The PDK used here is ASAP7 with modified .lib files: the timing, capacitance and power values were changed, while the .lef, .gds and wire RC files are unchanged. All results below are for the modified .lib, and differ from what the original PDK gives.

<file path="config.mk">
export PLATFORM = asap7
export DESIGN_NAME = far_path_pipe
export DESIGN_NICKNAME = d
export VERILOG_FILES = /design/src/rtl/far_path_pkg.sv /design/src/rtl/far_path_round.sv /design/src/rtl/far_path_pipe.sv
export SDC_FILE = /design/constraint.sdc
export NUM_CORES = 1
export LEC_CHECK = 0
export BUFFER_PORTS_ARGS = -buffer_cell BUFx2_ASAP7_75t_R
export CAP_MARGIN = 20
export CORE_MARGIN = 1.2
export CORE_UTILIZATION = 42
export CORNER = TC
export CTS_BUF_LIST = BUFx16f_ASAP7_75t_R
export DETAILED_ROUTE_END_ITERATION = 8
export PLACE_DENSITY = 0.71
export SYNTH_ARGS = -nofsm -noshare
export SYNTH_HDL_FRONTEND = slang
export SYNTH_SLANG_ARGS = --single-unit
export TC_NLDM_LIB_FILES = /design/modified/asap7sc7p5t_AO_RVT_TT_nldm_211120.lib /design/modified/asap7sc7p5t_INVBUF_RVT_TT_nldm_220122.lib /design/modified/asap7sc7p5t_OA_RVT_TT_nldm_211120.lib /design/modified/asap7sc7p5t_SIMPLE_RVT_TT_nldm_211120.lib /design/modified/asap7sc7p5t_SEQ_RVT_TT_nldm_220123.lib
</file>
<file path="constraint.sdc">
# times in ps, capacitances in fF
create_clock -name clk -period 1400 [get_ports clk]
set_input_delay 280 -clock clk [delete_from_list [all_inputs] [get_ports clk]]
set_output_delay 280 -clock clk [all_outputs]
set_load 3 [all_outputs]
</file>
<file path="src/rtl/far_path_pkg.sv">
// far_path_pkg
//   Types and constants shared by the far-path normalise/round pipeline.
//   round_mode_e : rounding mode encoding carried alongside each operand
//   ADJ_W        : width of the normalisation left-shift amount (0..2)
package far_path_pkg;

    typedef enum logic [1:0] {
        RNE = 2'd0,
        RTZ = 2'd1,
        RUP = 2'd2,
        RDN = 2'd3
    } round_mode_e;

    localparam int ADJ_W = 2;

endpackage

</file>
<file path="src/rtl/far_path_round.sv">
// far_path_round
//   Purely combinational mantissa rounding.
//   Ports:
//     kept   in  WIDTH  truncated mantissa (1.M)
//     guard  in  1      first bit below the kept bits
//     sticky in  1      OR of every bit below guard
//     mode   in  2      rounding mode
//     sign   in  1      result sign (directed modes)
//     mant   out WIDTH  rounded mantissa, 1.000.. on carry-out
//     carry  out 1      rounding overflowed the mantissa
module far_path_round
    import far_path_pkg::*;
#(
    parameter int WIDTH = 24
) (
    input  logic [WIDTH-1:0] kept,
    input  logic             guard,
    input  logic             sticky,
    input  round_mode_e      mode,
    input  logic             sign,
    output logic [WIDTH-1:0] mant,
    output logic             carry
);

    logic             inc;
    logic [WIDTH:0]   sum;

    always_comb begin
        case (mode)
            RNE:     inc = guard & (sticky | kept[0]);
            RTZ:     inc = 1'b0;
            RUP:     inc = (guard | sticky) & ~sign;
            RDN:     inc = (guard | sticky) & sign;
            default: inc = 1'b0;
        endcase
    end

    assign sum   = {1'b0, kept} + {{WIDTH{1'b0}}, inc};
    assign carry = sum[WIDTH];
    // An all-ones mantissa rolls over to zero; renormalise to 1.000..
    assign mant  = carry ? {1'b1, {(WIDTH-1){1'b0}}} : sum[WIDTH-1:0];

endmodule

</file>
<file path="src/rtl/far_path_pipe.sv">
// far_path_pipe
//   Elastic pipeline that normalises the far-path adder result (left shift
//   by 0..2), rounds it, and computes the final exponent with saturation to
//   infinity. STAGES (1..3) sets the register depth.
//   Ports:
//     clk, rst                      clock, async active-high reset
//     in_valid/in_ready             operand handshake
//     unnormalized_mantissa         aligned mantissa sum/difference
//     inter_rounding_bits           bits shifted out during alignment
//     exp_inter, sign_i, round_mode operand exponent, sign, rounding mode
//     out_valid/out_ready           result handshake
//     resulted_m_o, resulted_e_o    rounded mantissa, result exponent
//     sign_o, overflow_o, inexact_o result sign and exception flags
//   Build option: FAR_PATH_EXC_FLAGS_EN enables overflow_o/inexact_o;
//   otherwise both read 0 (saturation still applies).
module far_path_pipe
    import far_path_pkg::*;
#(
    parameter int SIZE_IN_MANTISSA  = 24,
    parameter int SIZE_OUT_MANTISSA = 24,
    parameter int SIZE_EXPONENT     = 8,
    parameter int STAGES            = 2
) (
    input  logic                          clk,
    input  logic                          rst,
    input  logic                          in_valid,
    output logic                          in_ready,
    input  logic [SIZE_IN_MANTISSA:0]     unnormalized_mantissa,
    input  logic [SIZE_IN_MANTISSA-1:0]   inter_rounding_bits,
    input  logic [SIZE_EXPONENT:0]        exp_inter,
    input  logic                          sign_i,
    input  logic [1:0]                    round_mode,
    output logic                          out_valid,
    input  logic                          out_ready,
    output logic [SIZE_OUT_MANTISSA-1:0]  resulted_m_o,
    output logic [SIZE_EXPONENT-1:0]      resulted_e_o,
    output logic                          sign_o,
    output logic                          overflow_o,
    output logic                          inexact_o
);

    localparam int NW = 2 * SIZE_IN_MANTISSA + 1;
    localparam int OW = SIZE_OUT_MANTISSA;
    localparam int EW = SIZE_EXPONENT;
    localparam logic [EW+2:0] E_MAX = {3'b000, {EW{1'b1}}};

    typedef struct packed {
        logic [OW-1:0]    kept;
        logic             g;
        logic             s;
        logic [EW:0]      exp;
        logic [ADJ_W-1:0] adj;
        logic             sign;
        round_mode_e      mode;
    } norm_t;

    typedef struct packed {
        logic [OW-1:0]    mant;
        logic             carry;
        logic             lost;
        logic [EW:0]      exp;
        logic [ADJ_W-1:0] adj;
        logic             sign;
    } rnd_t;

    typedef struct packed {
        logic [OW-1:0] mant;
        logic [EW-1:0] exp;
        logic          sign;
        logic          ovf;
        logic          inx;
    } res_t;

    norm_t n_comb, n_src;
    rnd_t  r_comb, r_src;
    res_t  f_d, f_q;

    // Handshake: rdy[k] means stage k may load this cycle.
    logic [STAGES-1:0] v;
    logic [STAGES:0]   vld;
    logic [STAGES:0]   rdy;

    assign vld         = {v, in_valid};
    assign rdy[STAGES] = out_ready;

    for (genvar k = 0; k < STAGES; k++) begin : g_rdy
        assign rdy[k] = ~v[k] | rdy[k+1];
    end

    always_ff @(posedge clk or posedge rst) begin
        if (rst) begin
            v <= '0;
        end else begin
            for (int k = 0; k < STAGES; k++) begin
                if (rdy[k]) v[k] <= vld[k];
            end
        end
    end

    assign in_ready  = rdy[0];
    assign out_valid = v[STAGES-1];

    // Normalise
    logic [NW-1:0]    joined, shifted, tail;
    logic [ADJ_W-1:0] adj;

    always_comb begin
        if (unnormalized_mantissa[SIZE_IN_MANTISSA])
            adj = ADJ_W'(0);
        else if (unnormalized_mantissa[SIZE_IN_MANTISSA-1])
            adj = ADJ_W'(1);
        else
            adj = ADJ_W'(2);
        joined      = {unnormalized_mantissa, inter_rounding_bits};
        shifted     = joined << adj;
        tail        = shifted << (OW + 1);
        n_comb.kept = shifted[NW-1 -: OW];
        n_comb.g    = shifted[NW-1-OW];
        n_comb.s    = |tail;
        n_comb.exp  = exp_inter;
        n_comb.adj  = adj;
        n_comb.sign = sign_i;
        n_comb.mode = round_mode_e'(round_mode);
    end

    // Round
    logic [OW-1:0] rnd_mant;
    logic          rnd_carry;

    far_path_round #(.WIDTH(OW)) u_round (
        .kept   (n_src.kept),
        .guard  (n_src.g),
        .sticky (n_src.s),
        .mode   (n_src.mode),
        .sign   (n_src.sign),
        .mant   (rnd_mant),
        .carry  (rnd_carry)
    );

    always_comb begin
        r_comb.mant  = rnd_mant;
        r_comb.carry = rnd_carry;
        r_comb.lost  = n_src.g | n_src.s;
        r_comb.exp   = n_src.exp;
        r_comb.adj   = n_src.adj;
        r_comb.sign  = n_src.sign;
    end

    // Stage placement
    if (STAGES == 1) begin : g_s1
        assign n_src = n_comb;
        assign r_src = r_comb;
    end else if (STAGES == 2) begin : g_s2
        norm_t n_q;
        always_ff @(posedge clk or posedge rst) begin
            if (rst)                    n_q <= '0;
            else if (rdy[0] & vld[0])   n_q <= n_comb;
        end
        assign n_src = n_q;
        assign r_src = r_comb;
    end else if (STAGES == 3) begin : g_s3
        norm_t n_q;
        rnd_t  r_q;
        always_ff @(posedge clk or posedge rst) begin
            if (rst) begin
                n_q <= '0;
                r_q <= '0;
            end else begin
                if (rdy[0] & vld[0]) n_q <= n_comb;
                if (rdy[1] & vld[1]) r_q <= r_comb;
            end
        end
        assign n_src = n_q;
        assign r_src = r_q;
    end else begin : g_bad
        $error("far_path_pipe: STAGES must be 1..3");
    end

    // Exponent and saturation. The extra top bits catch wrap below zero,
    // which must not be mistaken for overflow.
    logic [EW+2:0] e_sum;
    logic          ovf;

    always_comb begin
        e_sum = {2'b00, r_src.exp} + (EW+3)'(1) + (EW+3)'(r_src.carry)
              - (EW+3)'(r_src.adj);
        ovf   = ~e_sum[EW+2] & (e_sum >= E_MAX);
        f_d.mant = ovf ? {1'b1, {(OW-1){1'b0}}} : r_src.mant;
        f_d.exp  = ovf ? {EW{1'b1}} : e_sum[EW-1:0];
        f_d.sign = r_src.sign;
`ifdef FAR_PATH_EXC_FLAGS_EN
        f_d.ovf  = ovf;
        f_d.inx  = r_src.lost | ovf;
`else
        f_d.ovf  = 1'b0;
        f_d.inx  = 1'b0;
`endif
    end

    always_ff @(posedge clk or posedge rst) begin
        if (rst)                                 f_q <= '0;
        else if (rdy[STAGES-1] & vld[STAGES-1])  f_q <= f_d;
    end

    assign resulted_m_o = f_q.mant;
    assign resulted_e_o = f_q.exp;
    assign sign_o       = f_q.sign;
    assign overflow_o   = f_q.ovf;
    assign inexact_o    = f_q.inx;

endmodule

</file>
<file path="asap7_excerpts/config.mk">
# Some lines of asap7/config.mk
# A value set with ?= is a default, which the design's own settings replace.
export DONT_USE_CELLS          = *x1p*_ASAP7* *xp*_ASAP7*
export DONT_USE_CELLS          += SDF* ICG*
export IO_PLACER_H             ?= M4
export IO_PLACER_V             ?= M5
export MIN_ROUTING_LAYER       ?= M2
export MIN_CLK_ROUTING_LAYER   ?= M4
export MAX_ROUTING_LAYER       ?= M7
</file>
<file path="asap7_excerpts/tech.lef">
# Some lines of asap7/lef/asap7_tech_1x_201209.lef
LAYER M2
  TYPE ROUTING ;
  DIRECTION HORIZONTAL ;
  WIDTH 0.018 ;
  PITCH 0.045 0.036 ;
END M2
LAYER M3
  TYPE ROUTING ;
  DIRECTION VERTICAL ;
  PITCH 0.036 ;
  WIDTH 0.018 ;
END M3
LAYER M4
  TYPE ROUTING ;
  DIRECTION HORIZONTAL ;
  PITCH 0.048 ;
  WIDTH 0.024 ;
END M4
LAYER M5
  TYPE ROUTING ;
  DIRECTION VERTICAL ;
  PITCH 0.048 ;
  WIDTH 0.024 ;
END M5
LAYER M6
  TYPE ROUTING ;
  DIRECTION HORIZONTAL ;
  PITCH 0.064 ;
  WIDTH 0.032 ;
END M6
LAYER M7
  TYPE ROUTING ;
  DIRECTION VERTICAL ;
  PITCH 0.064 ;
  WIDTH 0.032 ;
  TYPE ROUTING ;
  DIRECTION VERTICAL ;
END M7
# Some lines of asap7/lef/asap7sc7p5t_28_R_1x_220121a.lef
SITE asap7sc7p5t
  CLASS CORE ;
  SIZE 0.054 BY 0.270 ;
END asap7sc7p5t
</file>
<file path="asap7_excerpts/setRC.tcl">
# Some lines of asap7/setRC.tcl
# kohm/um and fF/um, for estimates until the routed wires are extracted.
set_layer_rc -layer M2 -resistance 4.62311E-02 -capacitance 1.84542E-01
set_layer_rc -layer M3 -resistance 3.63251E-02 -capacitance 1.53955E-01
set_layer_rc -layer M4 -resistance 2.03083E-02 -capacitance 1.89434E-01
set_layer_rc -layer M5 -resistance 1.93005E-02 -capacitance 1.71593E-01
set_layer_rc -layer M6 -resistance 1.18619E-02 -capacitance 1.76146E-01
set_layer_rc -layer M7 -resistance 1.25311E-02 -capacitance 1.47030E-01
set_wire_rc -signal -resistance 3.23151E-02 -capacitance 1.73323E-01
set_wire_rc -clock -resistance 5.13971E-02 -capacitance 1.44549E-01
</file>
<file path="asap7_excerpts/modified/cells.lib">
/* modified .lib: these are not the original PDK's values */
/* Excerpt of the modified library that the flow read. It holds, for a selection of cell families,
   the type with the most instances after synthesis of run 1. Some cells of the worst setup path
   after layout of run 1 are included. Delay tables are given for some arcs of that path, cut to the
   rows and columns near its slews and loads. Where several tables fit an arc's edges, the slowest
   sets its delay; tables that set no delay on this path are left out. Further tables are examples,
   with their first few index points only. All files have the units and conditions of the first.
   Everything else is left out. */
/* /design/modified/asap7sc7p5t_AO_RVT_TT_nldm_211120.lib (modified) */
library (asap7sc7p5t_AO_RVT_TT_nldm_211120) {
  delay_model : table_lookup;
  capacitive_load_unit (1,ff);
  leakage_power_unit : "1pW";
  time_unit : "1ps";
  voltage_unit : "1V";
  nom_voltage : 0.7;
  lu_table_template (delay_template_7x7_x1) {
    variable_1 : input_net_transition;
    variable_2 : total_output_net_capacitance;
  }
  cell (AO21x1_ASAP7_75t_R) {
    area : 0.08748;
    leakage_power () {
      value : 175.933;
    }
    pin (Y) {
      direction : output;
      function : "(A1 * A2) + (B)";
      timing () {
        related_pin : "B";
        timing_sense : positive_unate;
        timing_type : combinational;
        when : "(!A1 * A2)";
        cell_rise (delay_template_7x7_x1) {
          index_1 ("10, 20, 40, 80");
          index_2 ("0.72, 1.44");
          values ( \
            "22.341, 26.7916", \
            "26.6155, 31.0797", \
            "32.5866, 37.1216", \
            "40.6953, 45.343" \
          );
        }
      }
    }
    pin (A1) {
      direction : input;
      capacitance : 0.511543;
    }
    pin (A2) {
      direction : input;
      capacitance : 0.524418;
    }
    pin (B) {
      direction : input;
      capacitance : 0.525078;
    }
  }
}
/* /design/modified/asap7sc7p5t_INVBUF_RVT_TT_nldm_220122.lib (modified) */
library (asap7sc7p5t_INVBUF_RVT_TT_nldm_211120) {
  lu_table_template (delay_template_7x7_x1) {
    variable_1 : input_net_transition;
    variable_2 : total_output_net_capacitance;
  }
  cell (BUFx2_ASAP7_75t_R) {
    area : 0.0729;
    leakage_power () {
      value : 236.017;
    }
    pin (Y) {
      direction : output;
      function : "A";
      timing () {
        related_pin : "A";
        timing_sense : positive_unate;
        timing_type : combinational;
        cell_rise (delay_template_7x7_x1) {
          index_1 ("5, 10");
          index_2 ("1.44, 2.88");
          values ( \
            "18.3388, 21.9293", \
            "20.2639, 23.7789" \
          );
        }
      }
    }
    pin (A) {
      direction : input;
      capacitance : 0.673192;
    }
  }
  cell (INVx1_ASAP7_75t_R) {
    area : 0.04374;
    leakage_power () {
      value : 59.3442;
    }
    pin (Y) {
      direction : output;
      function : "!A";
      timing () {
        related_pin : "A";
        timing_sense : negative_unate;
        timing_type : combinational;
        cell_rise (delay_template_7x7_x1) {
          index_1 ("40, 80, 160, 320");
          index_2 ("0.72, 1.44");
          values ( \
            "25.8883, 34.1527", \
            "34.7883, 46.4034", \
            "47.1326, 63.2028", \
            "64.0896, 85.8703" \
          );
        }
      }
    }
    pin (A) {
      direction : input;
      capacitance : 0.712917;
    }
  }
}
/* /design/modified/asap7sc7p5t_OA_RVT_TT_nldm_211120.lib (modified) */
library (asap7sc7p5t_OA_RVT_TT_nldm_211120) {
  lu_table_template (delay_template_7x7_x1) {
    variable_1 : input_net_transition;
    variable_2 : total_output_net_capacitance;
  }
  power_lut_template (power_template_7x7_x1) {
    variable_1 : input_transition_time;
    variable_2 : total_output_net_capacitance;
  }
  cell (OA211x2_ASAP7_75t_R) {
    area : 0.11664;
    leakage_power () {
      value : 320.061;
    }
    pin (Y) {
      direction : output;
      function : "(A1 * B * C) + (A2 * B * C)";
      internal_power () {
        related_pin : "C";
        when : "(!A1 * A2 * B)";
        rise_power (power_template_7x7_x1) {
          index_1 ("5, 10");
          index_2 ("1.44, 2.88, 5.76");
          values ( \
            "0.124067, 0.128142, 0.133349", \
            "0.122767, 0.126934, 0.132499" \
          );
        }
      }
    }
    pin (A1) {
      direction : input;
      capacitance : 0.497854;
    }
    pin (A2) {
      direction : input;
      capacitance : 0.527246;
    }
    pin (B) {
      direction : input;
      capacitance : 0.401688;
    }
    pin (C) {
      direction : input;
      capacitance : 0.412543;
    }
  }
  cell (OA21x2_ASAP7_75t_R) {
    area : 0.10206;
    pin (Y) {
      direction : output;
      function : "(A1 * B) + (A2 * B)";
      timing () {
        related_pin : "A1";
        timing_sense : positive_unate;
        timing_type : combinational;
        cell_fall (delay_template_7x7_x1) {
          index_1 ("40, 80, 160");
          index_2 ("1.44, 2.88, 5.76, 11.52");
          values ( \
            "54.4836, 60.3932, 70.1766, 87.1844", \
            "66.0792, 72.3653, 82.4788, 99.805", \
            "83.0348, 89.7474, 100.403, 118.297" \
          );
        }
      }
    }
    pin (A1) {
      direction : input;
      capacitance : 0.565778;
    }
    pin (A2) {
      direction : input;
      capacitance : 0.596589;
    }
    pin (B) {
      direction : input;
      capacitance : 0.584107;
    }
  }
}
/* /design/modified/asap7sc7p5t_SIMPLE_RVT_TT_nldm_211120.lib (modified) */
library (asap7sc7p5t_SIMPLE_RVT_TT_nldm_211120) {
  lu_table_template (delay_template_7x7_x1) {
    variable_1 : input_net_transition;
    variable_2 : total_output_net_capacitance;
  }
  power_lut_template (power_template_7x7_x1) {
    variable_1 : input_transition_time;
    variable_2 : total_output_net_capacitance;
  }
  cell (AND2x2_ASAP7_75t_R) {
    area : 0.08748;
    leakage_power () {
      value : 290.585;
    }
    pin (Y) {
      direction : output;
      function : "(A * B)";
    }
    pin (A) {
      direction : input;
      capacitance : 0.584824;
    }
    pin (B) {
      direction : input;
      capacitance : 0.63685;
    }
  }
  cell (AND4x1_ASAP7_75t_R) {
    area : 0.10206;
    pin (Y) {
      direction : output;
      function : "(A * B * C * D)";
      timing () {
        related_pin : "B";
        timing_sense : positive_unate;
        timing_type : combinational;
        cell_rise (delay_template_7x7_x1) {
          index_1 ("20, 40, 80");
          index_2 ("0.72, 1.44, 2.88");
          values ( \
            "40.9321, 46.3621, 55.4951", \
            "46.6824, 52.1763, 61.1602", \
            "55.074, 60.6973, 70.164" \
          );
        }
      }
    }
    pin (A) {
      direction : input;
      capacitance : 0.71949;
    }
    pin (B) {
      direction : input;
      capacitance : 0.66855;
    }
    pin (C) {
      direction : input;
      capacitance : 0.664658;
    }
    pin (D) {
      direction : input;
      capacitance : 0.687013;
    }
  }
  cell (FAx1_ASAP7_75t_R) {
    area : 0.20412;
    leakage_power () {
      value : 248.261;
    }
    pin (CON) {
      direction : output;
      function : "(!A * !B) + (!A * !CI) + (!B * !CI)";
      timing () {
        related_pin : "CI";
        timing_sense : negative_unate;
        timing_type : combinational;
        when : "(!A * B)";
        cell_rise (delay_template_7x7_x1) {
          index_1 ("5, 10, 20, 40");
          index_2 ("1.44, 2.88, 5.76");
          values ( \
            "42.1407, 61.8992, 101.038", \
            "44.7682, 64.543, 104.049", \
            "50.1402, 69.888, 109.324", \
            "61.5601, 81.3173, 120.504" \
          );
        }
      }
    }
    pin (SN) {
      direction : output;
      function : "(A * B * !CI) + (A * !B * CI) + (!A * B * CI) + (!A * !B * !CI)";
    }
    pin (A) {
      direction : input;
      capacitance : 1.77215;
    }
    pin (B) {
      direction : input;
      capacitance : 1.93681;
    }
    pin (CI) {
      direction : input;
      capacitance : 1.44963;
    }
  }
  cell (NAND2x1_ASAP7_75t_R) {
    area : 0.08748;
    leakage_power () {
      value : 162.399;
    }
    pin (Y) {
      direction : output;
      function : "(!A) + (!B)";
      timing () {
        related_pin : "A";
        timing_sense : negative_unate;
        timing_type : combinational;
        cell_rise (delay_template_7x7_x1) {
          index_1 ("5, 10, 20");
          index_2 ("0.72, 1.44");
          values ( \
            "11.5186, 14.8088", \
            "13.4227, 16.8209", \
            "17.4833, 20.8175" \
          );
        }
      }
      internal_power () {
        related_pin : "B";
        rise_power (power_template_7x7_x1) {
          index_1 ("5, 10, 20");
          index_2 ("0.72, 1.44");
          values ( \
            "0.143482, 0.14919", \
            "0.137838, 0.142309", \
            "0.132254, 0.135656" \
          );
        }
      }
    }
    pin (A) {
      direction : input;
      capacitance : 1.0595;
    }
    pin (B) {
      direction : input;
      capacitance : 1.05965;
    }
  }
  cell (NOR2x1_ASAP7_75t_R) {
    area : 0.08748;
    leakage_power () {
      value : 103.399;
    }
    pin (Y) {
      direction : output;
      function : "(!A * !B)";
      timing () {
        related_pin : "A";
        timing_sense : negative_unate;
        timing_type : combinational;
        cell_rise (delay_template_7x7_x1) {
          index_1 ("5, 10");
          index_2 ("0.72, 1.44, 2.88");
          values ( \
            "14.2441, 18.55, 27.0328", \
            "16.5517, 20.8917, 29.4186" \
          );
        }
      }
    }
    pin (A) {
      direction : input;
      capacitance : 1.23167;
    }
    pin (B) {
      direction : input;
      capacitance : 1.25113;
    }
  }
  cell (OR3x1_ASAP7_75t_R) {
    area : 0.08748;
    leakage_power () {
      value : 218.318;
    }
    pin (Y) {
      direction : output;
      function : "(A) + (B) + (C)";
    }
    pin (A) {
      direction : input;
      capacitance : 0.544188;
    }
    pin (B) {
      direction : input;
      capacitance : 0.508817;
    }
    pin (C) {
      direction : input;
      capacitance : 0.50908;
    }
  }
  cell (OR4x1_ASAP7_75t_R) {
    area : 0.10206;
    pin (Y) {
      direction : output;
      function : "(A) + (B) + (C) + (D)";
      timing () {
        related_pin : "C";
        timing_sense : positive_unate;
        timing_type : combinational;
        cell_fall (delay_template_7x7_x1) {
          index_1 ("10, 20, 40");
          index_2 ("5.76, 11.52");
          values ( \
            "70.4812, 94.1182", \
            "72.9164, 96.5617", \
            "77.4913, 101.178" \
          );
        }
      }
    }
    pin (A) {
      direction : input;
      capacitance : 0.548481;
    }
    pin (B) {
      direction : input;
      capacitance : 0.507707;
    }
    pin (C) {
      direction : input;
      capacitance : 0.503955;
    }
    pin (D) {
      direction : input;
      capacitance : 0.521853;
    }
  }
  cell (TIEHIx1_ASAP7_75t_R) {
    area : 0.04374;
    leakage_power () {
      value : 1.78874;
    }
    pin (H) {
      direction : output;
      function : "1";
    }
  }
  cell (XNOR2x2_ASAP7_75t_R) {
    area : 0.16038;
    leakage_power () {
      value : 395.017;
    }
    pin (Y) {
      direction : output;
      function : "(A * B) + (!A * !B)";
      timing () {
        related_pin : "B";
        timing_sense : negative_unate;
        timing_type : combinational;
        when : "!A";
        cell_fall (delay_template_7x7_x1) {
          index_1 ("10, 20");
          index_2 ("1.44, 2.88");
          values ( \
            "41.6673, 45.9033", \
            "44.7387, 49.0031" \
          );
        }
      }
    }
    pin (A) {
      direction : input;
      capacitance : 0.953202;
    }
    pin (B) {
      direction : input;
      capacitance : 0.921541;
    }
  }
}
/* /design/modified/asap7sc7p5t_SEQ_RVT_TT_nldm_220123.lib (modified) */
library (asap7sc7p5t_SEQ_RVT_TT_nldm_220123) {
  lu_table_template (delay_template_7x7) {
    variable_1 : input_net_transition;
    variable_2 : total_output_net_capacitance;
  }
  power_lut_template (passive_power_template_7x1) {
    variable_1 : input_transition_time;
  }
  cell (DFFASRHQNx1_ASAP7_75t_R) {
    area : 0.37908;
    leakage_power () {
      value : 470.345;
    }
    pin (QN) {
      direction : output;
      function : "IQN";
      timing () {
        related_pin : "CLK";
        timing_sense : non_unate;
        timing_type : rising_edge;
        cell_fall (delay_template_7x7) {
          index_1 ("10, 20, 40");
          index_2 ("1.44, 2.88, 5.76");
          values ( \
            "72.4281, 83.4239, 99.6731", \
            "76.4924, 87.4905, 103.743", \
            "83.3471, 94.3484, 110.605" \
          );
        }
      }
    }
    pin (CLK) {
      direction : input;
      capacitance : 0.55085;
      internal_power () {
        when : "(!D * !RESETN * !SETN * !QN)";
        rise_power (passive_power_template_7x1) {
          index_1 ("5, 10");
          values ( \
            "0.256333, 0.253544" \
          );
        }
      }
    }
    pin (D) {
      direction : input;
      capacitance : 0.668398;
    }
    pin (RESETN) {
      direction : input;
      capacitance : 0.88035;
    }
    pin (SETN) {
      direction : input;
      capacitance : 1.28455;
    }
    ff (IQN,IQNN) {
      clear : "!SETN";
      clocked_on : "CLK";
      next_state : "!D";
      preset : "!RESETN";
    }
  }
}
</file>
(results with the modified .lib)
# The excerpt's cells in the synthesized netlist of run 1
synth_cells_by_type:
  columns: ["cell_type", "count", "total_area_um2"]
  rows:
  - ["DFFASRHQNx1", 75, 28.431]
  - ["INVx1", 75, 3.280]
  - ["NAND2x1", 52, 4.549]
  - ["OA211x2", 39, 4.549]
  - ["AO21x1", 39, 3.412]
  - ["BUFx2", 33, 2.406]
  - ["AND2x2", 25, 2.187]
  - ["OA21x2", 24, 2.449]
  - ["NOR2x1", 23, 2.012]
  - ["OR3x1", 22, 1.925]
  - ["OR4x1", 16, 1.633]
  - ["XNOR2x2", 13, 2.085]
  - ["AND4x1", 9, 0.919]
  - ["FAx1", 2, 0.408]
  - ["TIEHIx1", 1, 0.044]
  - ["types not in the excerpt (20)", 79, 9.783]
  - ["total", 527, 70.071]

# Slew, load and delay along the final worst setup path of run 1
# With extracted wires. A load is pins plus wire; the timer also models wire resistance, so a delay can differ from the table's value at that load.
layout_launch:
  path_type: "reg-to-reg"
  launch_clock_arrival_ps: 56.2
layout_path_arcs:
  columns: ["cell_type", "arc", "edge_in_out", "wire_delay_in_ps", "in_slew_ps", "load_fF", "cell_delay_ps"]
  rows:
  - ["DFFASRHQNx1", "CLK->QN", "rise->fall", 0.0, 12.8, 3.41, 87.5]
  - ["OA21x2", "A1->Y", "fall->fall", 0.2, 51.3, 3.58, 66.0]
  - ["OR4x1", "D->Y", "fall->fall", 0.5, 33.5, 0.80, 50.7]
  - ["OR4x1", "C->Y", "fall->fall", 0.1, 18.1, 7.91, 80.3]
  - ["OR4x1", "B->Y", "fall->fall", 1.1, 79.2, 8.51, 96.5]
  - ["OR2x2", "A->Y", "fall->fall", 1.8, 84.6, 1.68, 47.8]
  - ["FAx1", "CI->CON", "fall->rise", 0.2, 16.6, 4.62, 91.7]
  - ["AND2x2", "A->Y", "rise->rise", 0.3, 176.1, 1.59, 53.8]
  - ["FAx1", "CI->CON", "rise->fall", 0.1, 20.9, 4.73, 73.7]
  - ["INVx1", "A->Y", "fall->rise", 0.2, 147.1, 0.96, 50.2]
  - ["AND4x1", "B->Y", "rise->rise", 0.1, 60.0, 1.98, 59.8]
  - ["AO21x1", "B->Y", "rise->rise", 0.3, 35.5, 1.03, 33.1]
  - ["XNOR2x2", "B->Y", "rise->fall", 0.1, 19.8, 1.24, 44.0]
  - ["OR4x1", "A->Y", "fall->fall", 0.1, 14.5, 2.22, 49.4]
  - ["AO21x2", "A2->Y", "fall->fall", 0.2, 30.1, 19.59, 89.9]
  - ["OA211x2", "C->Y", "fall->fall", 3.9, 110.3, 0.76, 119.2]
layout_capture:
  arrival_time_ps: 1158.8
  required_time_ps: 1443.7
  path_slack_ps: 284.9

(results with the modified .lib)
==> results of run 1 <==
## power groups by stage
stage / Sequential [mW] / Combinational, mW / Clock (mW)
after floorplan: 0.0806 / 0.0600 / 0
final: 0.0827 / 0.0714 / 0.0560
after CTS: 0.0828 / 0.0720 / 0.0563
after global placement: 0.0833 / 0.0711 / 0
after global routing: 0.0837 / 0.0758 / 0.0583
after detailed placement: 0.0837 / 0.0719 / 0
## worst min-delay path by stage
stage	slack, ps	cells after the start	start	to
global placement	84	1	g_s2.n_q[15]	g_s2.n_q[15]
finish	84	1	g_s2.n_q[18]	g_s2.n_q[18]
global route	86	1	g_s2.n_q[18]	g_s2.n_q[18]
detailed placement	85	1	g_s2.n_q[18]	g_s2.n_q[18]
CTS	84	1	g_s2.n_q[18]	g_s2.n_q[18]
floorplan	78	1	g_s2.n_q[30]	g_s2.n_q[30]
## metrics by stage
stage	power [mW]	worst slack [ps]	hold WS (ps)	std cells
5_1_grt	0.218	256	86.5	773
4_1_cts	0.211	290	84.2	773
6_report	0.210	285	83.9	773
3_5_place_dp	0.156	296	84.5	759
3_3_place_gp	0.154	324	83.9	759
2_1_floorplan	0.141	447	78.5	602
## routing by layer
| metal | up-vias | track usage |
|---|---|---|
| M7 | - | 0 |
| M5 | 0 | 0.0265 |
| M6 | 0 | 0 |
| M1 | 2006 | - |
| M4 | 57 | 0.0279 |
| M3 | 288 | 0.142 |
| M2 | 2807 | 0.182 |
## cell usage in the layout (no fill, tap or decap), drive strengths merged, types with 6 or more instances in the layout
cell	n
AND2	25
AND4	9
AO21	40
AO32	6
AOI21	6
BUF	111
DFFASRHQN	75
INV	81
NAND2	52
NOR2	23
OA21	24
OA211	39
OAI21	25
OR3	22
OR4	16
OR5	8
TIEHI	75
XNOR2	13
XOR2	6
## kinds of logic (layout without fill, tap and decap cells)
kind of cell	after synthesis	count (layout)	synth area share
flip-flops	75	75	0.406
buffers and inverters	115	192	0.0903
AND/OR/NAND/NOR	163	163	0.214
AO/OA/AOI/OAI	151	151	0.239
XOR/XNOR	19	19	0.0435
adder cells (fa/ha/maj)	2	2	0.00583
other	2	77	0.00125
## sequential cells by signal (all words and copies together) (netlist names)
name          count
f_d               1
v                 2
g_s2.n_q         39
resulted_m_o     24
sign_o            1
resulted_e_o      8
## synthesized netlist by cell type, drive strengths merged
| cell type | number | area share |
|---|---|---|
| AND2 | 25 | 0.031 |
| AND3 | 1 | 0.0012 |
| AND4 | 9 | 0.013 |
| AO21 | 40 | 0.050 |
| AO22 | 2 | 0.0040 |
| AO221 | 1 | 0.0021 |
| AO222 | 5 | 0.012 |
| AO31 | 2 | 0.0067 |
| AO32 | 6 | 0.010 |
| AOI21 | 6 | 0.010 |
| AOI211 | 1 | 0.0025 |
| BUF | 39 | 0.043 |
| DFFASRHQN | 75 | 0.41 |
| FA | 2 | 0.0058 |
| INV | 76 | 0.048 |
| NAND2 | 52 | 0.065 |
| NAND3 | 1 | 0.0023 |
| NOR2 | 23 | 0.029 |
| NOR3 | 1 | 0.0023 |
| OA21 | 24 | 0.035 |
| OA211 | 39 | 0.065 |
| OAI21 | 25 | 0.042 |
| OR2 | 5 | 0.0062 |
| OR3 | 22 | 0.027 |
| OR4 | 16 | 0.023 |
| OR5 | 8 | 0.013 |
| TIEHI | 1 | 0.00062 |
| TIELO | 1 | 0.00062 |
| XNOR2 | 13 | 0.030 |
| XOR2 | 6 | 0.014 |
## worst max-delay path, delay by kind of cell (launching register included)
kind,cells,cell delay [ps]
DFF,1,87
buffers and inverters,1,50
and+or+nand+nor,7,438
AOI/OAI and AO/OA,4,308
adders and majority gates,2,165
xor gates and xnor gates,1,44
## layout make-up
type / count / area [um2]
Inverter: 76 / 3.38
Multi-Input combinational cell: 335 / 35.2
Clock buffer: 9 / 2.89
Sequential cell: 75 / 28.4
Tap cell: 94 / 2.74
Fill cell: 911 / 79.3
Timing Repair Buffer: 102 / 7.48
Clock inverter: 5 / 0.306
Tie cell: 77 / 3.37
==> run_results.csv, run 1 <==
group,metric,value,unit
pwr,clkPwrFrac,0.266,
placed_design,port_buffers,99,
finish,drive_above_1_share,0.351,
floorplanning,die_x,15.3,um
setup_path,worst_path_max_delay_cell,"OA211x2",
pwr,combinationalPowerShare,0.340,
setup_path,startpoint_type,"flip-flop",
setup_path,end_kind,"flip-flop",
setup_path,crit_end,"resulted_m_o[6]",
finish,insertedDiodeCount,0,
clocking,cts_buffer_depth,2,
logic_synthesis,synth-seq-cells,75,
finish,nets,743,
route,avgRoutedWirePerCell,1.88,um
job,max-cap-violations,0,
logic_synthesis,syn_inst,527,
setup_path,cpMostUsedCell,"OR4x1",
floorplanning,io_pins,102,
logic_synthesis,synth.avg_cell_area,0.133,um2
pwr,peakVddDrop,0.000706,V
floorplanning,die_h,15.3,um
timing,fin_crit,1115,ps
clocking,ctsHoldBuffers,0,
route,vias,5158,
grt,grt_start_max_net_pins,53,
placed_design,dp_hpwl,1140,um
clocking,clkLatencyLatePin,56,ps
grt,grt_pass1_wl,2330,um
route,drt_pass1_iterations,4,
route,routed_wl,1450,um
clocking,clock_sinks,75,
pwr,p_sw,86.8,uW
floorplanning,core_area,163,um2
setup_path,rr_worst_depth,15,
timing,period_share,0.797,
timing,worst_pin_slew,216,ps
setup_path,crit_chain,"OA21x2 -> OR4x1 -> OR4x1 -> OR4x1 -> OR2x2 -> FAx1 -> AND2x2 -> FAx1 -> INVx1 -> AND4x1 -> AO21x1 -> XNOR2x2 -> OR4x1 -> AO21x2 -> OA211x2",
setup_path,cpPeakStageDelay,119,ps
finish,areaGrowthSynthToFinish,19.6,%
route,wl_m4,148,um
clocking,cts_buffers,9,
finish,final_area,83.8,um2
timing,max-slew-margin-rel,0.324,
pwr,powerDensity,2510,nW/um2
timing,hold_viol_final,0,
logic_synthesis,synth_area,70.1,um2
setup_path,reg2reg_from,"g_s2.n_q[1]",
clocking,cts_setup_buffers,0,
route,wl_m2,585,um
setup_path,path_max_fanout,26,
floorplanning,start_util,0.430,
clocking,cts_root_buf,"BUFx16f",
route,antenna_left,0,
status,status,"completed",
route,drtIter0Drc,103,
clocking,cts_tree,"done",
route,top_layer,"M5",
grt,grtUsageTotal,0.0767,
route,route.detailed.drc,0,
clocking,clkTransAtPathRegs,13,ps
placed_design,placed_area,80.6,um2
setup_path,crit_required,1444,ps
pwr,power.share.switching,0.413,
timing,setup_viol,0,
logic_synthesis,ys_warn_count,1,
timing,slew_viol_final,0,
pwr,p_int,123,uW
route,vias_per_cell,6.67,
logic_synthesis,yosysSeqAreaShare,0.406,
pwr,seq_power_share,0.394,
grt,first_global_vias,4811,
worst_hold_path,hp-class,"reg -> reg",
pwr,power.leakage,95.4,nW
grt,overflow,0,
placed_design,gp_congestion,0.581,
setup_path,rr_endpoint,"resulted_m_o[6]",
floorplanning,rows,47,
setup_path,worstSetupPathType,"reg -> reg",
clocking,cts_max_level,3,
timing,finClkSkew,6.41,ps
finish,final_util,0.514,
clocking,cts.repair.resized,0,
route,routed-wl-m3,660,um
setup_path,startpoint,"g_s2.n_q[1]",
timing,rsz0062_at_grt,"no",
timing,fmax,0.897,GHz
setup_path,arrival,1159,ps
setup_path,r2r_slack,285,ps
floorplanning,dieArea,235,um2
timing,setup_tns,0,ps
logic_synthesis,ys_types,35,
Note: power is estimated with default switching activity, not from simulation.
==> run 2, diff against run 1 <==
Settings changed: PLACE_DENSITY 0.71 to 0.73.
Clock period 1400 ps to 920 ps, I/O delays scaled along.
(results with the modified .lib)
==> run 2 against run 1 <==
Core utilization increased by 0.40 points. Sequential power increased by 52%. Worst setup slack got worse by 250 ps. Non-clock buffer count increased by 6. Final area increased by 0.78%. Critical path type unchanged. Largest cell class unchanged. Largest power group unchanged.
==> run_results.csv, run 2 (synthesis gave the netlist of run 1 again) <==
group,metric,value,unit
clocking,cts_tree,"done",
floorplanning,start_util,0.430,
timing,rsz0062_at_grt,"no",
finish,layout_commonest_cell,"BUFx2",
pwr,power,323,uW
floorplanning,die_h,15.3,um
route,route.detailed.drc,0,
setup_path,crit_cells,16,
setup_path,startpoint_type,"flip-flop",
finish,insertedDiodeCount,0,
timing,slew_viol_final,0,
worst_hold_path,min_path_cells,1,
setup_path,path_buf_inv,1,
clocking,cts_buffer_depth,2,
clocking,clkLatencyLatePin,55,ps
finish,regMostFlops,"g_s2.n_q",
floorplanning,die_x,15.3,um
setup_path,cpPeakStageDelay,93,ps
route,drt_pass1_iterations,4,
timing,setup_viol,0,
worst_hold_path,hp-class,"reg -> reg",
finish,final_cell_mix,"BUFx2, DFFASRHQNx1, TIEHIx1",
status,status,"completed",
setup_path,rr_worst_depth,16,
clocking,clkTransAtPathRegs,12,ps
timing,hold_viol_final,0,
finish,areaGrowthSynthToFinish,20.6,%
setup_path,crit_chain,"OA21x2 -> OR4x1 -> OR4x1 -> OR4x1 -> OR2x2 -> FAx1 -> AND2x2 -> FAx1 -> BUFx3 -> XNOR2x2 -> XNOR2x2 -> AND4x1 -> NAND2x1 -> OR4x1 -> AO21x2 -> OA211x2",
floorplanning,dieArea,235,um2
setup_path,end_kind,"flip-flop",
timing,holdWs,84.0,ps
grt,grtUsageTotal,0.0758,
clocking,ctsHoldBuffers,0,
setup_path,arrival,931,ps
pwr,powerDensity,3830,nW/um2
placed_design,dp_hpwl,1140,um
timing,finClkSkew,4.81,ps
floorplanning,rows,47,
setup_path,cpLargestDelayFamily,"simple AND/OR/NAND/NOR gates",
timing,max-slew-margin-rel,0.243,
setup_path,cpMostUsedCell,"OR4x1",
clocking,cts.repair.resized,0,
route,vias,5270,
finish,nets,749,
route,drtIter0Drc,116,
route,vias_per_cell,6.75,
clocking,cts_buffers,9,
route,avgRoutedWirePerCell,1.87,um
pwr,power.leakage,97.1,nW
setup_path,worstSetupPathType,"reg -> reg",
finish,fillers,845,
placed_design,gp_congestion,0.572,
timing,worst_pin_slew,242,ps
finish,largest_reg_flops,39,
grt,grt_start_max_net_pins,58,
clocking,clock_sinks,75,
placed_design,pre_cts_ws,12.5,ps
grt,grt_pass1_wl,2320,um
finish,drive_above_1_share,0.360,
clocking,cts_root_buf,"BUFx16f",
timing,fmax,1.13,GHz
clocking,cts_max_level,3,
grt,first_global_vias,4737,
floorplanning,core_area,163,um2
setup_path,crit_required,965,ps
pwr,peakVddDrop,0.00120,V
floorplanning,io_pins,102,
job,max-cap-violations,0,
timing,setup_tns,0,ps
timing,fin_ws,34.0,ps
timing,period_share,0.963,
route,antenna_left,0,
placed_design,dp_cells,763,
placed_design,port_buffers,99,
finish,instances_no_fill,781,
route,routed_wl,1460,um
timing,fin_crit,886,ps
setup_path,r2r_slack,34,ps
grt,overflow,0,
setup_path,worst_path_max_delay_cell,"OA211x2",
setup_path,path_max_fanout,18,
==> run 2: cell types whose count changed in the layout (fill, tap and decap cells not counted), sizes merged <==
cell	change
BUF	+6
INV	+2
==> run 2: final cells by class <==
| type | count | area, um2 | area share |
|---|---|---|---|
| clock buffer | 9 | 2.89 | 0.0342 |
| tie | 77 | 3.37 | 0.0399 |
| inverter | 76 | 3.38 | 0.0400 |
| sequential | 75 | 28.4 | 0.337 |
| clock inverter | 7 | 0.437 | 0.00518 |
| multi-input combinational | 335 | 35.2 | 0.417 |
| timing repair buffer | 108 | 8.00 | 0.0948 |
| tap | 94 | 2.74 | 0.0324 |
==> run 2: worst register-to-register path, delay by kind of cell (launching register included) <==
family,cells,stage delay (ps)
xor gates and xnor gates,2,71
adders and majority gates,2,92
buffers and inverters,1,42
AOI/OAI and AO/OA,3,234
DFF,1,86
and+or+nand+nor,8,350
==> run 2: power breakdown <==
part / switching, mW / total [mW] / internal [mW]
Sequential: 0.0196 / 0.126 / 0.106
Combinational: 0.0672 / 0.110 / 0.0427
Clock: 0.0480 / 0.0874 / 0.0394
==> run 2: layer usage <==
metal | vias to the layer above | routed length [um] | GRT usage
M6 | 0 | 0 | 0
M1 | 2019 | - | -
M5 | 0 | 50 | 0.0231
M3 | 326 | 667 | 0.139
M4 | 51 | 158 | 0.0312
M7 | - | 0 | 0
M2 | 2874 | 582 | 0.180
==> run 2: per-stage QoR <==
| step | utilization | cell area [um2] |
|---|---|---|
| 5_1_grt | 0.518 | 84.5 |
| 3_3_place_gp | 0.497 | 81.0 |
| 4_1_cts | 0.517 | 84.3 |
| 2_1_floorplan | - | 73.4 |
| 3_5_place_dp | 0.497 | 81.0 |
| 6_report | 0.518 | 84.5 |
==> run 2: what timing repair did <==
item | CTS | global route
endpoints found under the setup margin | 0 | 25
hold endpoints to repair | 0 | 0
setup buffers | 0 | 2
==> run 2: final timing paths <==
check / start / end
max: g_s2.n_q[14] / resulted_m_o[7]
max in group asynchronous: rst / g_s2.n_q[38]
min reg2reg: g_s2.n_q[20] / g_s2.n_q[20]
min: g_s2.n_q[20] / g_s2.n_q[20]
max reg2reg: g_s2.n_q[14] / resulted_m_o[7]
min in group asynchronous: rst / resulted_e_o[7]
==> run 3, diff against run 2 <==
Settings changed: GPL_TIMING_DRIVEN set to 0, SKIP_CTS_REPAIR_TIMING set to 1.
(results with the modified .lib)
==> run 3 against run 2 <==
The flow now finishes with violations (negative setup slack). Combinational power rose by 8%. Final area up 4.5%. Flip-flop and latch count unchanged. Core utilization up 2.3 points. Via count is 4.0% higher. Global-route usage rose by 0.66 points. Power grew 1.2%. Register-to-register slack worse by 52 ps. Sequential power barely moved. Clock-buffer cell count unchanged. First-iteration DRC count grew 25%. Routed wire length is 8.2% higher. Critical endpoint is now resulted_m_o[11].
==> run_results.csv, run 3 (synthesis gave the netlist of run 1 again) <==
group,metric,value,unit
clocking,clkLatencyLatePin,55,ps
route,antenna_left,0,
finish,insertedDiodeCount,0,
timing,setup_viol,21,
route,routed_wl,1580,um
setup_path,path_buf_inv,5,
timing,period_share,1.02,
route,routed-wl-m3,778,um
route,drtIter0Drc,145,
pwr,clkPwrFrac,0.260,
setup_path,r2r_slack,-18,ps
floorplanning,die_x,15.3,um
timing,fmax,1.07,GHz
pwr,peakVddDrop,0.00101,V
floorplanning,io_pins,102,
worst_hold_path,min_to,"v[1]",
floorplanning,dieArea,235,um2
placed_design,port_buffers,99,
pwr,p_sw,136,uW
setup_path,end_kind,"flip-flop",
timing,hold_viol_final,0,
route,route.detailed.drc,0,
floorplanning,start_util,0.430,
worst_hold_path,min_path_cells,1,
setup_path,startpoint_type,"flip-flop",
setup_path,arrival,984,ps
finish,layout_commonest_cell,"BUFx2",
floorplanning,core_area,163,um2
finish,nets,793,
timing,rsz0062_at_grt,"yes",
floorplanning,rows,47,
grt,grtUsageTotal,0.0824,
grt,first_global_vias,5046,
setup_path,crit_chain,"NOR2x1 -> XNOR2x2 -> OR4x1 -> BUFx3 -> OR4x1 -> BUFx6f -> OR2x2 -> FAx1 -> BUFx3 -> AND2x4 -> FAx1 -> INVx1 -> AND4x1 -> AO21x1 -> XNOR2x2 -> OR4x1 -> AO21x2 -> BUFx3 -> OA211x2",
grt,overflow,0,
pwr,powerDensity,3710,nW/um2
pwr,seq_power_share,0.377,
route,wl_m2,597,um
timing,worst_pin_slew,151,ps
grt,grt_pass1_wl,2490,um
timing,setup_tns,-224,ps
pwr,p_int,191,uW
timing,fin_crit,938,ps
setup_path,startpoint,"f_d[2]",
route,drt_pass1_iterations,3,
clocking,cts_buffers,9,
clocking,clock_sinks,75,
placed_design,dp_hpwl,1280,um
placed_design,pre_cts_ws,-110,ps
route,wl_m4,162,um
setup_path,crit_required,966,ps
finish,drive_above_1_share,0.394,
pwr,power.share.switching,0.415,
timing,max-slew-margin-rel,0.529,
setup_path,cpLargestDelayFamily,"simple AND/OR/NAND/NOR gates",
setup_path,rr_endpoint,"resulted_m_o[11]",
clocking,clkTransAtPathRegs,12,ps
clocking,cts_max_level,3,
status,violations,"negative setup slack",
timing,finClkSkew,5.53,ps
setup_path,worst_path_max_delay_cell,"DFFASRHQNx1",
route,vias,5482,
clocking,cts_tree,"done",
finish,final_cell_mix,"BUFx2, INVx1, DFFASRHQNx1, TIEHIx1, NAND2x1",
finish,regMostFlops,"g_s2.n_q",
setup_path,reg2reg_from,"f_d[2]",
status,status,"finished, violations left",
timing,fin_ws,-18.3,ps
job,max-cap-violations,0,
floorplanning,die_h,15.3,um
pwr,combinationalPowerShare,0.363,
setup_path,cpPeakStageDelay,100,ps
timing,slew_viol_final,0,
clocking,cts_root_buf,"BUFx16f",
pwr,power.leakage,106,nW
route,avgRoutedWirePerCell,1.92,um
pwr,power,327,uW
route,vias_per_cell,6.66,
placed_design,gp_congestion,0.569,
finish,areaGrowthSynthToFinish,26.0,%
grt,grt_start_max_net_pins,31,
finish,largest_reg_flops,39,
clocking,cts_buffer_depth,2,
worst_hold_path,hp-class,"reg -> reg",
worst_hold_path,hp-start,"v[0]",
setup_path,path_max_fanout,5,
setup_path,rr_worst_depth,19,
setup_path,worstSetupPathType,"reg -> reg",
-- run 3: changes by cell type in the layout (fill, tap and decap cells not counted), sizes merged --
cell	before	now
INV	83	81
AO21	40	41
BUF	117	160
-- run 3: per-stage QoR --
stage | hold WS, ps | cells | util | area [um2]
finish | 84.7 | 823 | 0.541 | 88.3
floorplan | 78.5 | 602 | - | 73.4
detailed placement | 85.2 | 797 | 0.514 | 83.9
global placement | 83.3 | 795 | 0.511 | 83.3
CTS | 84.9 | 811 | 0.534 | 87.1
global route | 87.8 | 823 | 0.541 | 88.3
-- run 3: worst max path at each step --
| stage | to | slack (ps) | depth (start not counted) |
|---|---|---|---|
| after global routing | resulted_m_o[2] | -38 | 19 |
| after detailed placement | resulted_m_o[10] | -110 | 18 |
| final | resulted_m_o[11] | -18 | 19 |
| after global placement | resulted_m_o[7] | -98 | 18 |
| after CTS | resulted_m_o[3] | -115 | 18 |
| after floorplan | resulted_m_o[0] | -33 | 18 |
-- run 3: power by group through the flow --
| stage | Sequential [mW] | Clock (mW) | Combinational, mW |
|---|---|---|---|
| 2_1_floorplan | 0.123 | 0 | 0.0913 |
| 3_3_place_gp | 0.125 | 0 | 0.114 |
| 3_5_place_dp | 0.125 | 0 | 0.116 |
| 4_1_cts | 0.123 | 0.0857 | 0.117 |
| 5_1_grt | 0.125 | 0.0887 | 0.126 |
| 6_report | 0.123 | 0.0851 | 0.119 |
-- run 3: final cells by class --
| cell class | count | area (um2) |
|---|---|---|
| fill | 881 | 74.8 |
| multi-input combinational | 336 | 35.4 |
| sequential | 75 | 28.4 |
| timing repair buffer | 115 | 8.97 |
| inverter | 76 | 3.38 |
| tie | 77 | 3.37 |
| clock buffer | 9 | 2.89 |
| buffer | 36 | 2.83 |
| tap | 94 | 2.74 |
| clock inverter | 5 | 0.292 |
-- run 3: routing by layer --
layer / up-vias / global-route usage / share of wire
M3: 340 / 0.165 / 0.49
M7: - / 0 / 0
M6: 0 / 0 / 0
M5: 0 / 0.0178 / 0.026
M4: 54 / 0.0293 / 0.10
M1: 2107 / - / -
M2: 2981 / 0.190 / 0.38
